### src/rtl/instruction_fetch_unit.sv
`default_nettype none
// ============================================================================
// Module      : instruction_fetch_unit
// Description : Instruction-memory initiator. Owns the fetch PC, issues
//               word fetches over a req/ack handshake and buffers
//               {pc, instr} pairs in a small prefetch FIFO toward decode.
//               Branch/jump redirects flush the FIFO. A request that is
//               still in flight when a redirect arrives is allowed to
//               complete, and its wrong-path data is discarded.
//
// Parameters  : RESET_PC    fetch PC loaded on reset
//               FIFO_DEPTH  prefetch entries (power of 2, >= 2)
//
// Ports       : clk             clock, all state on rising edge
//               reset           asynchronous active-high reset
//               redirect_valid  restart fetch at redirect_pc
//               redirect_pc     redirect target (bits [1:0] ignored)
//               imem_req        fetch request to instruction memory
//               imem_addr       4-aligned byte address of requested word
//               imem_ack        memory returns imem_rdata this cycle
//               imem_rdata      fetched instruction word
//               if_valid        FIFO head holds a valid instruction
//               if_instr        instruction at FIFO head
//               if_pc           byte address of if_instr
//               if_ready        decode accepts head this cycle
//
// Revision    : 1.0 - initial release
// ============================================================================
module instruction_fetch_unit #(
    parameter logic [31:0] RESET_PC   = 32'h0000_0000,
    parameter int          FIFO_DEPTH = 4
) (
    input  logic        clk,
    input  logic        reset,
    input  logic        redirect_valid,
    input  logic [31:0] redirect_pc,
    output logic        imem_req,
    output logic [31:0] imem_addr,
    input  logic        imem_ack,
    input  logic [31:0] imem_rdata,
    output logic        if_valid,
    output logic [31:0] if_instr,
    output logic [31:0] if_pc,
    input  logic        if_ready
);

    localparam int                 c_PTR_W = $clog2(FIFO_DEPTH);
    localparam int                 c_CNT_W = c_PTR_W + 1;
    localparam logic [c_CNT_W-1:0] c_FULL  = c_CNT_W'(FIFO_DEPTH);
    localparam logic [c_CNT_W-1:0] c_ONE   = c_CNT_W'(1);
    localparam logic [c_PTR_W-1:0] c_PTR_1 = c_PTR_W'(1);

    typedef enum logic [0:0] {
        ST_FETCH   = 1'b0,
        ST_DISCARD = 1'b1
    } state_t;

    state_t r_state;
    state_t w_state_next;

    // r_run stays low from reset until the first clock edge after reset
    // falls, keeping imem_req low for the whole reset interval.
    logic               r_run;
    logic [31:0]        r_fetch_pc;
    logic [31:0]        r_target;
    logic [c_CNT_W-1:0] r_count;
    logic [c_PTR_W-1:0] r_rd_ptr;
    logic [c_PTR_W-1:0] r_wr_ptr;
    logic [31:0]        r_pc_mem    [FIFO_DEPTH];
    logic [31:0]        r_instr_mem [FIFO_DEPTH];

    logic [31:0]        w_fetch_pc_next;
    logic [31:0]        w_target_next;
    logic [31:0]        w_redirect_target;
    logic               w_req;
    logic               w_ack;
    logic               w_push;
    logic               w_pop;

    assign w_redirect_target = redirect_pc & ~32'h0000_0003;

    // In FETCH, req only depends on occupancy. Without an ack nothing is
    // pushed, so occupancy can only fall while a request waits, and req
    // cannot drop before the ack. DISCARD always has a request in flight.
    assign w_req  = r_run & ((r_state == ST_DISCARD) | (r_count != c_FULL));
    assign w_ack  = w_req & imem_ack;
    assign w_push = (r_state == ST_FETCH) & w_ack & ~redirect_valid;
    assign w_pop  = (r_count != '0) & if_ready & ~redirect_valid;

    assign imem_req  = w_req;
    assign imem_addr = r_fetch_pc;
    assign if_valid  = (r_count != '0);
    assign if_instr  = r_instr_mem[r_rd_ptr];
    assign if_pc     = r_pc_mem[r_rd_ptr];

    // ------------------------------------------------------------------
    // State register
    // ------------------------------------------------------------------
    always_ff @(posedge clk or posedge reset) begin
        if (reset) begin
            r_state <= ST_FETCH;
        end else begin
            r_state <= w_state_next;
        end
    end

    // ------------------------------------------------------------------
    // Next state, fetch PC and stored redirect target
    // ------------------------------------------------------------------
    always_comb begin
        w_state_next    = r_state;
        w_fetch_pc_next = r_fetch_pc;
        w_target_next   = r_target;
        case (r_state)
            ST_FETCH: begin
                if (redirect_valid) begin
                    if (w_req && !imem_ack) begin
                        // Request in flight: it must complete at the old
                        // address before fetch can move to the target.
                        w_state_next  = ST_DISCARD;
                        w_target_next = w_redirect_target;
                    end else begin
                        w_fetch_pc_next = w_redirect_target;
                    end
                end else if (w_push) begin
                    w_fetch_pc_next = r_fetch_pc + 32'd4;
                end
            end
            ST_DISCARD: begin
                if (redirect_valid) begin
                    w_target_next = w_redirect_target;
                end
                if (w_ack) begin
                    // A redirect in the same cycle as the ack is the
                    // newest target, so it takes priority over r_target.
                    w_fetch_pc_next = redirect_valid ? w_redirect_target : r_target;
                    w_state_next    = ST_FETCH;
                end
            end
            default: begin
                w_state_next = ST_FETCH;
            end
        endcase
    end

    // ------------------------------------------------------------------
    // Fetch PC, target and prefetch FIFO
    // ------------------------------------------------------------------
    always_ff @(posedge clk or posedge reset) begin
        if (reset) begin
            r_run      <= 1'b0;
            r_fetch_pc <= RESET_PC;
            r_target   <= RESET_PC;
            r_count    <= '0;
            r_rd_ptr   <= '0;
            r_wr_ptr   <= '0;
            for (int i = 0; i < FIFO_DEPTH; i++) begin
                r_pc_mem[i]    <= 32'h0;
                r_instr_mem[i] <= 32'h0;
            end
        end else begin
            r_run      <= 1'b1;
            r_fetch_pc <= w_fetch_pc_next;
            r_target   <= w_target_next;

            if (redirect_valid) begin
                r_count  <= '0;
                r_rd_ptr <= '0;
                r_wr_ptr <= '0;
            end else begin
                if (w_push) begin
                    r_pc_mem[r_wr_ptr]    <= r_fetch_pc;
                    r_instr_mem[r_wr_ptr] <= imem_rdata;
                    r_wr_ptr              <= r_wr_ptr + c_PTR_1;
                end
                if (w_pop) begin
                    r_rd_ptr <= r_rd_ptr + c_PTR_1;
                end
                case ({w_push, w_pop})
                    2'b10:   r_count <= r_count + c_ONE;
                    2'b01:   r_count <= r_count - c_ONE;
                    default: r_count <= r_count;
                endcase
            end
        end
    end

endmodule
`default_nettype wire

### config.mk
export PLATFORM = ihp-sg13g2
export DESIGN_NAME = instruction_fetch_unit
export DESIGN_NICKNAME = d
export VERILOG_FILES = /design/src/rtl/instruction_fetch_unit.sv
export SDC_FILE = /design/constraint.sdc
export NUM_CORES = 1
export LEC_CHECK = 0
export BUFFER_PORTS_ARGS = -buffer_cell sg13g2_buf_2
export CORE_MARGIN = 35
export CORE_UTILIZATION = 53
export DETAILED_ROUTE_END_ITERATION = 8
export PLACE_DENSITY = 0.78
export SETUP_SLACK_MARGIN = 0.1
export SLEW_MARGIN = 20
export SYNTH_ARGS = -nofsm -noshare
export SYNTH_HDL_FRONTEND = slang
export SYNTH_SLANG_ARGS = --single-unit
### constraint.sdc
create_clock -name clk -period 6.9 [get_ports clk]
set_input_delay 1.38 -clock clk [delete_from_list [all_inputs] [get_ports clk]]
set_output_delay 1.38 -clock clk [all_outputs]
set_load 0.02 [all_outputs]
Yosys cells after proc, flatten, opt, wreduce, memory -nomap -nowiden. Cells that the tools add are included.

Bits in registers: 329. Input bits: 69. Output and inout port bits: 98. Logic and storage cells: 81.

$add $sub $neg: 5. Order comparisons: 3. Equality and inequality tests: 8. Multiplexer cells: 29. Bitwise gates (word level): 11. Reduce and logical (&&, ||, !) cells: 10.

Operator list (number): $mux 32 (12); $bwmux 128 (2); $bmux 32 s2 (2); $pmux 32 s2 (2); $demux 32 s2 (1); $add 32x3->32 const B (1); $ne 3x3->1 const B (3); $mux 2 (4); $and 1x1->1 (6); $ge 3x3->1 const B (2); $not 2->3 (2); $pmux 3 s2 (1); $reduce_bool 3->1 (2); $add 2x1->2 const B (2); $ne 2x1->1 const B (2); $reduce_and 2->1 (2); $reduce_bool 2->1 (2); $add 3x1->3 const B (1); $lt 3x1->1 const B (1); $mux 1 (3); $mux 3 (1); $reduce_and 3->1 (1); $sub 3x1->3 const B (1); $eq 2x1->1 const B (1); 7 further kinds (9).

Longest topological paths before layout. Gate-level depths: netlist of the first run.

Depth after elaboration: 9. Gate-level depth with buffers: 9.

Worst setup path before layout of the first run. Ideal clock, no wire load.

Path type: register -> output. From: reg r_rd_ptr[0]. To: out if_instr[15]. Arrival time: 1133 ps. Required time: 5520 ps. Setup slack: 4387 ps. Stages on the path, launching flop included: 4. Path buffers: 2. Cell sequence: dfrbpq_1 -> buf_1 -> buf_1 -> mux4_1.

Word-level cells in the longest chain between the ends: 4.

RTL lines: start, declared (line 67) `logic [c_PTR_W-1:0] r_rd_ptr;`; start signal, assigned (line 177) `r_rd_ptr <= r_rd_ptr + c_PTR_1;`; $not 2->3 (implied by the code) (line 93) `assign if_instr = r_instr_mem[r_rd_ptr];`; $bmux 32 s2 (line 93); $mux 32 (implied by the code) (2 in series) (line 93); end, declared (line 42) `output logic [31:0] if_instr,`.

Every way passes these cells. The select of a mux whose other input is x is not followed.

Worst setup path in the final report of the first run.
From: reg r_rd_ptr[0]. To: out if_instr[3].

The elaborated chain is that of the path after synthesis.

==> results of run 1 <==
==> worst max-delay path by stage <==
stage | startpoint | to | slack (ns) | depth (start not counted)
CTS | r_rd_ptr[0] | if_instr[3] | 3.16 | 6
detailed placement | imem_ack | r_instr_mem[52] | 3.28 | 10
floorplan | reset | imem_addr[0] | 2.51 | 1
global placement | imem_ack | r_instr_mem[60] | 3.32 | 10
finish | r_rd_ptr[0] | if_instr[3] | 3.22 | 6
global route | r_rd_ptr[0] | if_instr[9] | 3.04 | 6
==> flip-flops by register name (all words and copies together) (netlist names) <==
name	cells
imem_addr	32
r_count	3
r_instr_mem	128
r_pc_mem	128
r_rd_ptr	2
r_run	1
r_state	1
r_target	32
r_wr_ptr	2
==> worst reg2reg max path, delay by kind of cell (launching register included) <==
family / cells / stage delay, ns
buf+inv: 7 / 1.50
mux: 1 / 0.18
simple gates: 2 / 0.50
flops: 1 / 0.18
compound gates: 1 / 0.15
==> power groups by stage <==
stage / Sequential, mW / Clock, mW / Combinational [mW]
floorplan: 3.13 / 0 / 0.554
global placement: 3.14 / 0 / 0.832
detailed placement: 3.15 / 0 / 0.846
CTS: 3.13 / 1.69 / 0.852
global route: 3.15 / 1.75 / 0.902
finish: 3.13 / 1.68 / 0.831
==> cells by family (layout without fill, tap and decap cells) <==
group / after synthesis / in the layout / synth area share (%)
AO/OA/AOI/OAI: 147 / 147 / 5.34
XOR/XNOR: 5 / 5 / 0.263
buffers and inverters: 133 / 418 / 3.70
flip-flops: 329 / 329 / 58.5
multiplexers: 322 / 322 / 25.8
other: 1 / 1 / 0.0263
AND/OR/NAND/NOR: 190 / 190 / 6.34
==> placed cells by master, fill, tap and decap left out, types with 5 or more instances in the layout <==
master	n
dfrbpq_1	329
mux2_1	258
buf_1	172
buf_2	164
o21ai_1	76
mux4_1	64
nand2_1	49
buf_16	49
a21oi_1	27
nand4_1	26
nor2_1	23
inv_1	23
nand3_1	21
a22oi_1	20
a21o_1	16
and2_1	13
nor3_1	10
or2_1	9
buf_8	9
nand2b_1	8
nor4_1	8
a221oi_1	7
nor2b_1	5
xnor2_1	5
and4_1	5
or4_1	5
==> routing by layer <==
metal   share of wire (%)  GRT usage (%)  up-vias
Metal3                 47           12.6      133
Metal5                  0              0        -
Metal4                1.5         0.0568        0
Metal1                  -              -     5019
Metal2                 52           17.8     4616
==> cell type report <==
cell class / count / area (um^2) / share of cell area [%]
sequential: 329 / 16100 / 50.6
multi-input combinational: 664 / 10400 / 32.7
clock inverter: 1 / 5.44 / 0.0171
timing repair buffer: 336 / 2740 / 8.59
tie: 1 / 7.26 / 0.0228
inverter: 23 / 127 / 0.399
clock buffer: 58 / 2430 / 7.65
==> metrics.md, run 1 <==
| Metric | Value |
|---|---|
| Via density | roughly 7 |
| Placement Setup Slack | 3.28 ns |
| Synthesized area per cell | ~24 um^2 |
| Yosys warnings | 1 |
| Share of power burned in registers | 55.5% |
| Initial Util | 54.3% |
| Worst reg2reg endpoint | r_instr_mem[34] |
| GPL Wtd Cong | ~0.53 |
| Hpwl dp | slightly above 40000 um |
| Remaining DRCs | 0 |
| Clk pwr share | 29.8% |
| CP Class | flip-flop to output pin |
| WP data arrival | 2.30 ns |
| Buf/Inv on CP | 5 |
| Max-capacitance violation count | 0 |
| Startpoint Class | flip-flop |
| Critical Path Most Common Cell | buf_1 |
| Post-synth top area cell | dfrbpq_1 |
| Crit path capture type | output pin |
| Pwr Total | 5.64 mW |
| Die Wd | 298 um |
| Primary FF master, synth | dfrbpq_1 |
| Sw Pwr | 1.10 mW |
| CTS resizes | 0 |
| Net Count, Synth | 1196 |
| Slowest CP cell | buf_1 |
| DP Area | 29400 um^2 |
| Post-synthesis cell type count | 31 |
| Crit Reg-Reg Startpoint | r_state |
| R2R depth | 11 |
| Die extent in y | 298 um |
| Fin Clk Skew | 0.00848 ns |
| Cell count after synthesis | 1127 |
| CP peak stage delay | 0.37 ns |
| Post-layout instance count excluding filler cells | 1412 |
| Worst Path Required | 5.52 ns |
| Ports | between 150 and 200 |
| Count of final hold-check violations | 0 |
| Antenna diodes | 0 |
| Layout cell share with drive strength beyond 1 | approximately 16% |
| CTS Root Cell | buf_8 |
| Syn-to-layout area delta | 15.5% |
| Rows | 59 |
| Initial antenna violation count | 0 |
| Vias | 9768 |
| Clk Latency, worst-skew pair | 0.32 ns |
| Largest net degree at the start of global routing | 9 |
| Metal2 wire length | 27300 um |
| Core Util, Final | a little over three fifths |
| Max-Slew Margin vs Limit | 75.6% |
| Vias in the first global route | about 11000 |
| Detailed Route Iter0 Violations | about 430 |
| P_int | approximately 4.5 mW |
| Gr usage total | 7.48% |
| Top cell type's share of synthesized area | 58.5% |
| Synthesis-stage register bit count | 329 |
| VDD IR max | around 0.0018 V |
| Metal4 WL | 769 um |
| Core ar. | 50700 um^2 |
| Hold_sp | r_target[0] |
| Worst-margin pin slew | 0.613 ns |
| Max Slew Vio Count | 0 |
| Most common cell in the synthesized netlist | dfrbpq_1 |
| Area contributors post-synth | dfrbpq_1 (58%), mux2_1 (17%), mux4_1 (8.8%) |
| Metal3 WL | between 20000 and 25000 um |
| Synth top cells by count | dfrbpq_1 (329), mux2_1 (258), o21ai_1 (76) |
| CTS tree | built |
| PnR worst setup slack | 3.22 ns |
| Reg2reg setup slack | 4.27 ns |
| RSZ-0062 raised after global routing | false |
| Largest delay share family, worst path | buffers and inverters |
| Switching Share | 19.6% |
| Max-fanout violation count | 0 |
| Nets | 1475 |
| Fin crit share | 53.4% |
| Total power per unit cell area | 177 nW/um^2 |
| Dpl cells | 1353 |
| Worst Path Max Fanout | 8 |
| Die area | 88800 um^2 |
| Max Clk Rate | 0.271 GHz |
| Total CTS buffers | 51 |
| Post-route cell area | 31800 um^2 |
| Wirelength per Cell | 37.2 um |
| CTS Buffer Depth | 3 |
| Combinational power share | 14.7% |
| CTS sink count | roughly 330 |
| Routed Antenna Nets | 0 |
| Post-layout minimum cycle time | 3.68 ns |
| TAP cells | 0 |
| Port Buffers | between 150 and 200 |
| Post-synthesis sequential area ratio | 58.5% |
| P_leak | 1440 nW |
| DRT Wirelength | roughly 53000 um |
| Fillers | between 2000 and 2500 |
| DR pass1 iterations | 5 |
| CTS H-tree depth | 3 |
| Worst path cell trace | buf_1 -> buf_1 -> buf_1 -> buf_1 -> mux4_1 -> buf_2 |
| Cts-stage hold buffer count | 0 |
| Synth Cell Area | 27600 um^2 |
| Class of the worst hold path | flip-flop to flip-flop |
| Final hold slack | 0.279 ns |
| Status | completed |
| Clock slew at reported path FFs | 0.03 ns |
| Grt total ovfl | 0 |
| Setup_tns | 0 ns |
| Number of setup buffers added after CTS | 0 |
| Hold depth | 1 |
| Global-route wire length before repair | 78900 um |
| Hold EP | r_target[0] |
| Final Setup Violations | 0 |
Power figures use the tool's default switching activity.
==> run 2: changes to the inputs <==
Clock period 6.9 ns to 3 ns, I/O delays scaled along.
==> run 2 against run 1 <==
Against the previous run:
- count of clock-buffer cells in the layout stayed put
- sequential share of layout area decreased by 0.15 points
- register-to-register slack worse by 3.2 ns
- global-route usage up 0.13 points
- critical endpoint is now if_pc[24]
==> metrics.md, run 2 (synthesized netlist as in run 1, its figures left out) <==
| Metric | Value |
|---|---|
| Layout cell share with drive strength beyond 1 | 16.9% (+0.94 points) |
| Fin Clk Skew | 0.0170 ns (+0.00849 ns) |
| Fin crit share | 74.9% |
| Vias in the first global route | 10700 (+1.9%) |
| Via density | 6.94 (+0.27%) |
| Gr usage total | 7.61% (+0.13 points) |
| CTS Buffer Depth | 3 (unchanged) |
| Worst Path Max Fanout | 8 (unchanged) |
| Initial Util | 54.3% (unchanged) |
| P_leak | 1430 nW (-0.86%) |
| Global-route wire length before repair | 80100 um (+1.6%) |
| Detailed Route Iter0 Violations | 519 (+21%) |
| CTS H-tree depth | 3 (unchanged) |
| Total power per unit cell area | 406 nW/um^2 (+130%) |
| Core Util, Final | 62.9% (+0.18 points) |
| Clk pwr share | 29.7% (about the same) |
| Nets | 1479 (+0.27%) |
| Combinational power share | 14.8% (about the same) |
| Vias | 9822 (+0.55%) |
| Post-layout minimum cycle time | 2.25 ns |
| Sw Pwr | 2.54 mW (+130%) |
| Crit path capture type | output pin |
| P_int | 10.4 mW (+130%) |
| TAP cells | 0 (unchanged) |
| WP data arrival | 1.65 ns (-0.65 ns) |
| CTS Root Cell | buf_8 |
| Count of final hold-check violations | 0 (unchanged) |
| CTS tree | built |
| Commonest non-fill, non-tap cell in the layout | dfrbpq_1 |
| Max-Slew Margin vs Limit | 77.5% (+2.0 points) |
| Worst Path Required | 2.40 ns (-3.12 ns) |
| Rows | 59 (unchanged) |
| Antenna diodes | 0 (unchanged) |
| Cts-stage hold buffer count | 0 (unchanged) |
| Class of the worst hold path | flip-flop to flip-flop |
| Share of power burned in registers | 55.4% (about the same) |
| Number of setup buffers added after CTS | 0 (unchanged) |
| CTS sink count | 329 (unchanged) |
| Syn-to-layout area delta | 15.9% |
| Wirelength per Cell | 37.5 um (+0.84%) |
| RSZ-0062 raised after global routing | false |
| Remaining DRCs | 0 (unchanged) |
| Switching Share | 19.6% (+0.021 points) |
| VDD IR max | 0.00537 V (+190%) |
| Core ar. | 50700 um^2 (unchanged) |
| Hpwl dp | 41100 um (+1.3%) |
| Ports | 167 (unchanged) |
| Max Slew Vio Count | 0 (unchanged) |
| Grt total ovfl | 0 (unchanged) |
| DR pass1 iterations | 4 (-1) |
| Biggest regs | r_instr_mem: 128 flops, r_pc_mem: 128 flops |
| GPL Wtd Cong | 0.527 (-1.1%) |
| Die area | 88800 um^2 (unchanged) |
| Routed Antenna Nets | 0 (unchanged) |
| Clock slew at reported path FFs | 0.03 ns (about the same) |
| Clk Latency, worst-skew pair | 0.33 ns (about the same) |
| Hold_sp | r_target[0] |
| DRT Wirelength | 53100 um (+1.1%) |
| Most frequent cells in the layout | dfrbpq_1 (329), mux2_1 (258), buf_2 (175), buf_1 (162), o21ai_1 (76) |
| Die Wd | 298 um (unchanged) |
| Status | completed |
| Crit Reg-Reg Startpoint | r_state |
| Worst setup startpoint | r_rd_ptr[1] |
| Max-fanout violation count | 0 (unchanged) |
| Total CTS buffers | 51 (unchanged) |
| Max Clk Rate | 0.445 GHz |
| Die extent in y | 298 um (unchanged) |
| Port Buffers | 164 (unchanged) |
| Initial antenna violation count | 0 (unchanged) |
| CP Class | flip-flop to output pin |
| CTS resizes | 0 (unchanged) |
| Final Setup Violations | 0 (unchanged) |
| Setup_tns | 0 ns (unchanged) |
| Max-capacitance violation count | 0 (unchanged) |
| Worst-margin pin slew | 0.564 ns (-0.0492 ns) |
| Largest net degree at the start of global routing | 9 (unchanged) |
| Startpoint Class | flip-flop |
[run 2: changes by cell type in the layout (fill, tap and decap cells not counted), sizes merged]
cell  delta
buf      +4
[run 2: area by class of cell]
type,count,area [um^2]
flip-flops and latches,329,16100
multi-input cells,664,10400
tie cells,1,7.26
fillers,2278,18800
repair buffers,340,2830
inverters,23,131
clock inverters,1,5.44
clock buffers,58,2430
[run 2: layer usage]
layer | up-vias | global-route usage [%] | wire [um]
Metal1 | 5036 | - | -
Metal2 | 4658 | 17.2 | 26300
Metal3 | 128 | 13.6 | 26100
Metal4 | 0 | 0 | 649
Metal5 | - | 0 | 0
[run 2: through the flow]
step                std cells  hold slack [ns]  worst slack (ns)  cell area, um^2  power, mW
floorplan                1127            0.255             0.762            27600       8.43
global placement         1357            0.265             0.669            29500       9.14
detailed placement       1357            0.267             0.637            29500       9.19
CTS                      1416            0.274             0.700            31900       13.0
global route             1416            0.294             0.606            31900       13.4
finish                   1416            0.273             0.753            31900       13.0
[run 2: path summary, 6_finish.rpt]
path / to / slack (ns) / cells past startpoint
max: if_pc[24] / 0.75 / 5
min: r_target[0] / 0.27 / 1
max reg2reg: r_instr_mem[101] / 1.02 / 7
max in group asynchronous: imem_addr[29] / 1.67 / 5
min in group asynchronous: r_target[3] / 0.61 / 3
min reg2reg: r_target[0] / 0.27 / 1
[run 2: worst max-delay path: stages (launching register included)]
cell and delay, ns:
dfrbpq_1 0.33, buf_2 0.24, buf_1 0.30, buf_1 0.19, mux4_1 0.17, buf_2 0.11
[run 2: power by group through the flow]
| stage | logic [mW] | registers [mW] | clock network, mW |
|---|---|---|---|
| finish | 1.93 | 7.19 | 3.86 |
| global route | 2.08 | 7.25 | 4.02 |
| CTS | 1.97 | 7.19 | 3.88 |
| detailed placement | 1.95 | 7.24 | 0 |
| global placement | 1.92 | 7.21 | 0 |
| floorplan | 1.27 | 7.16 | 0 |
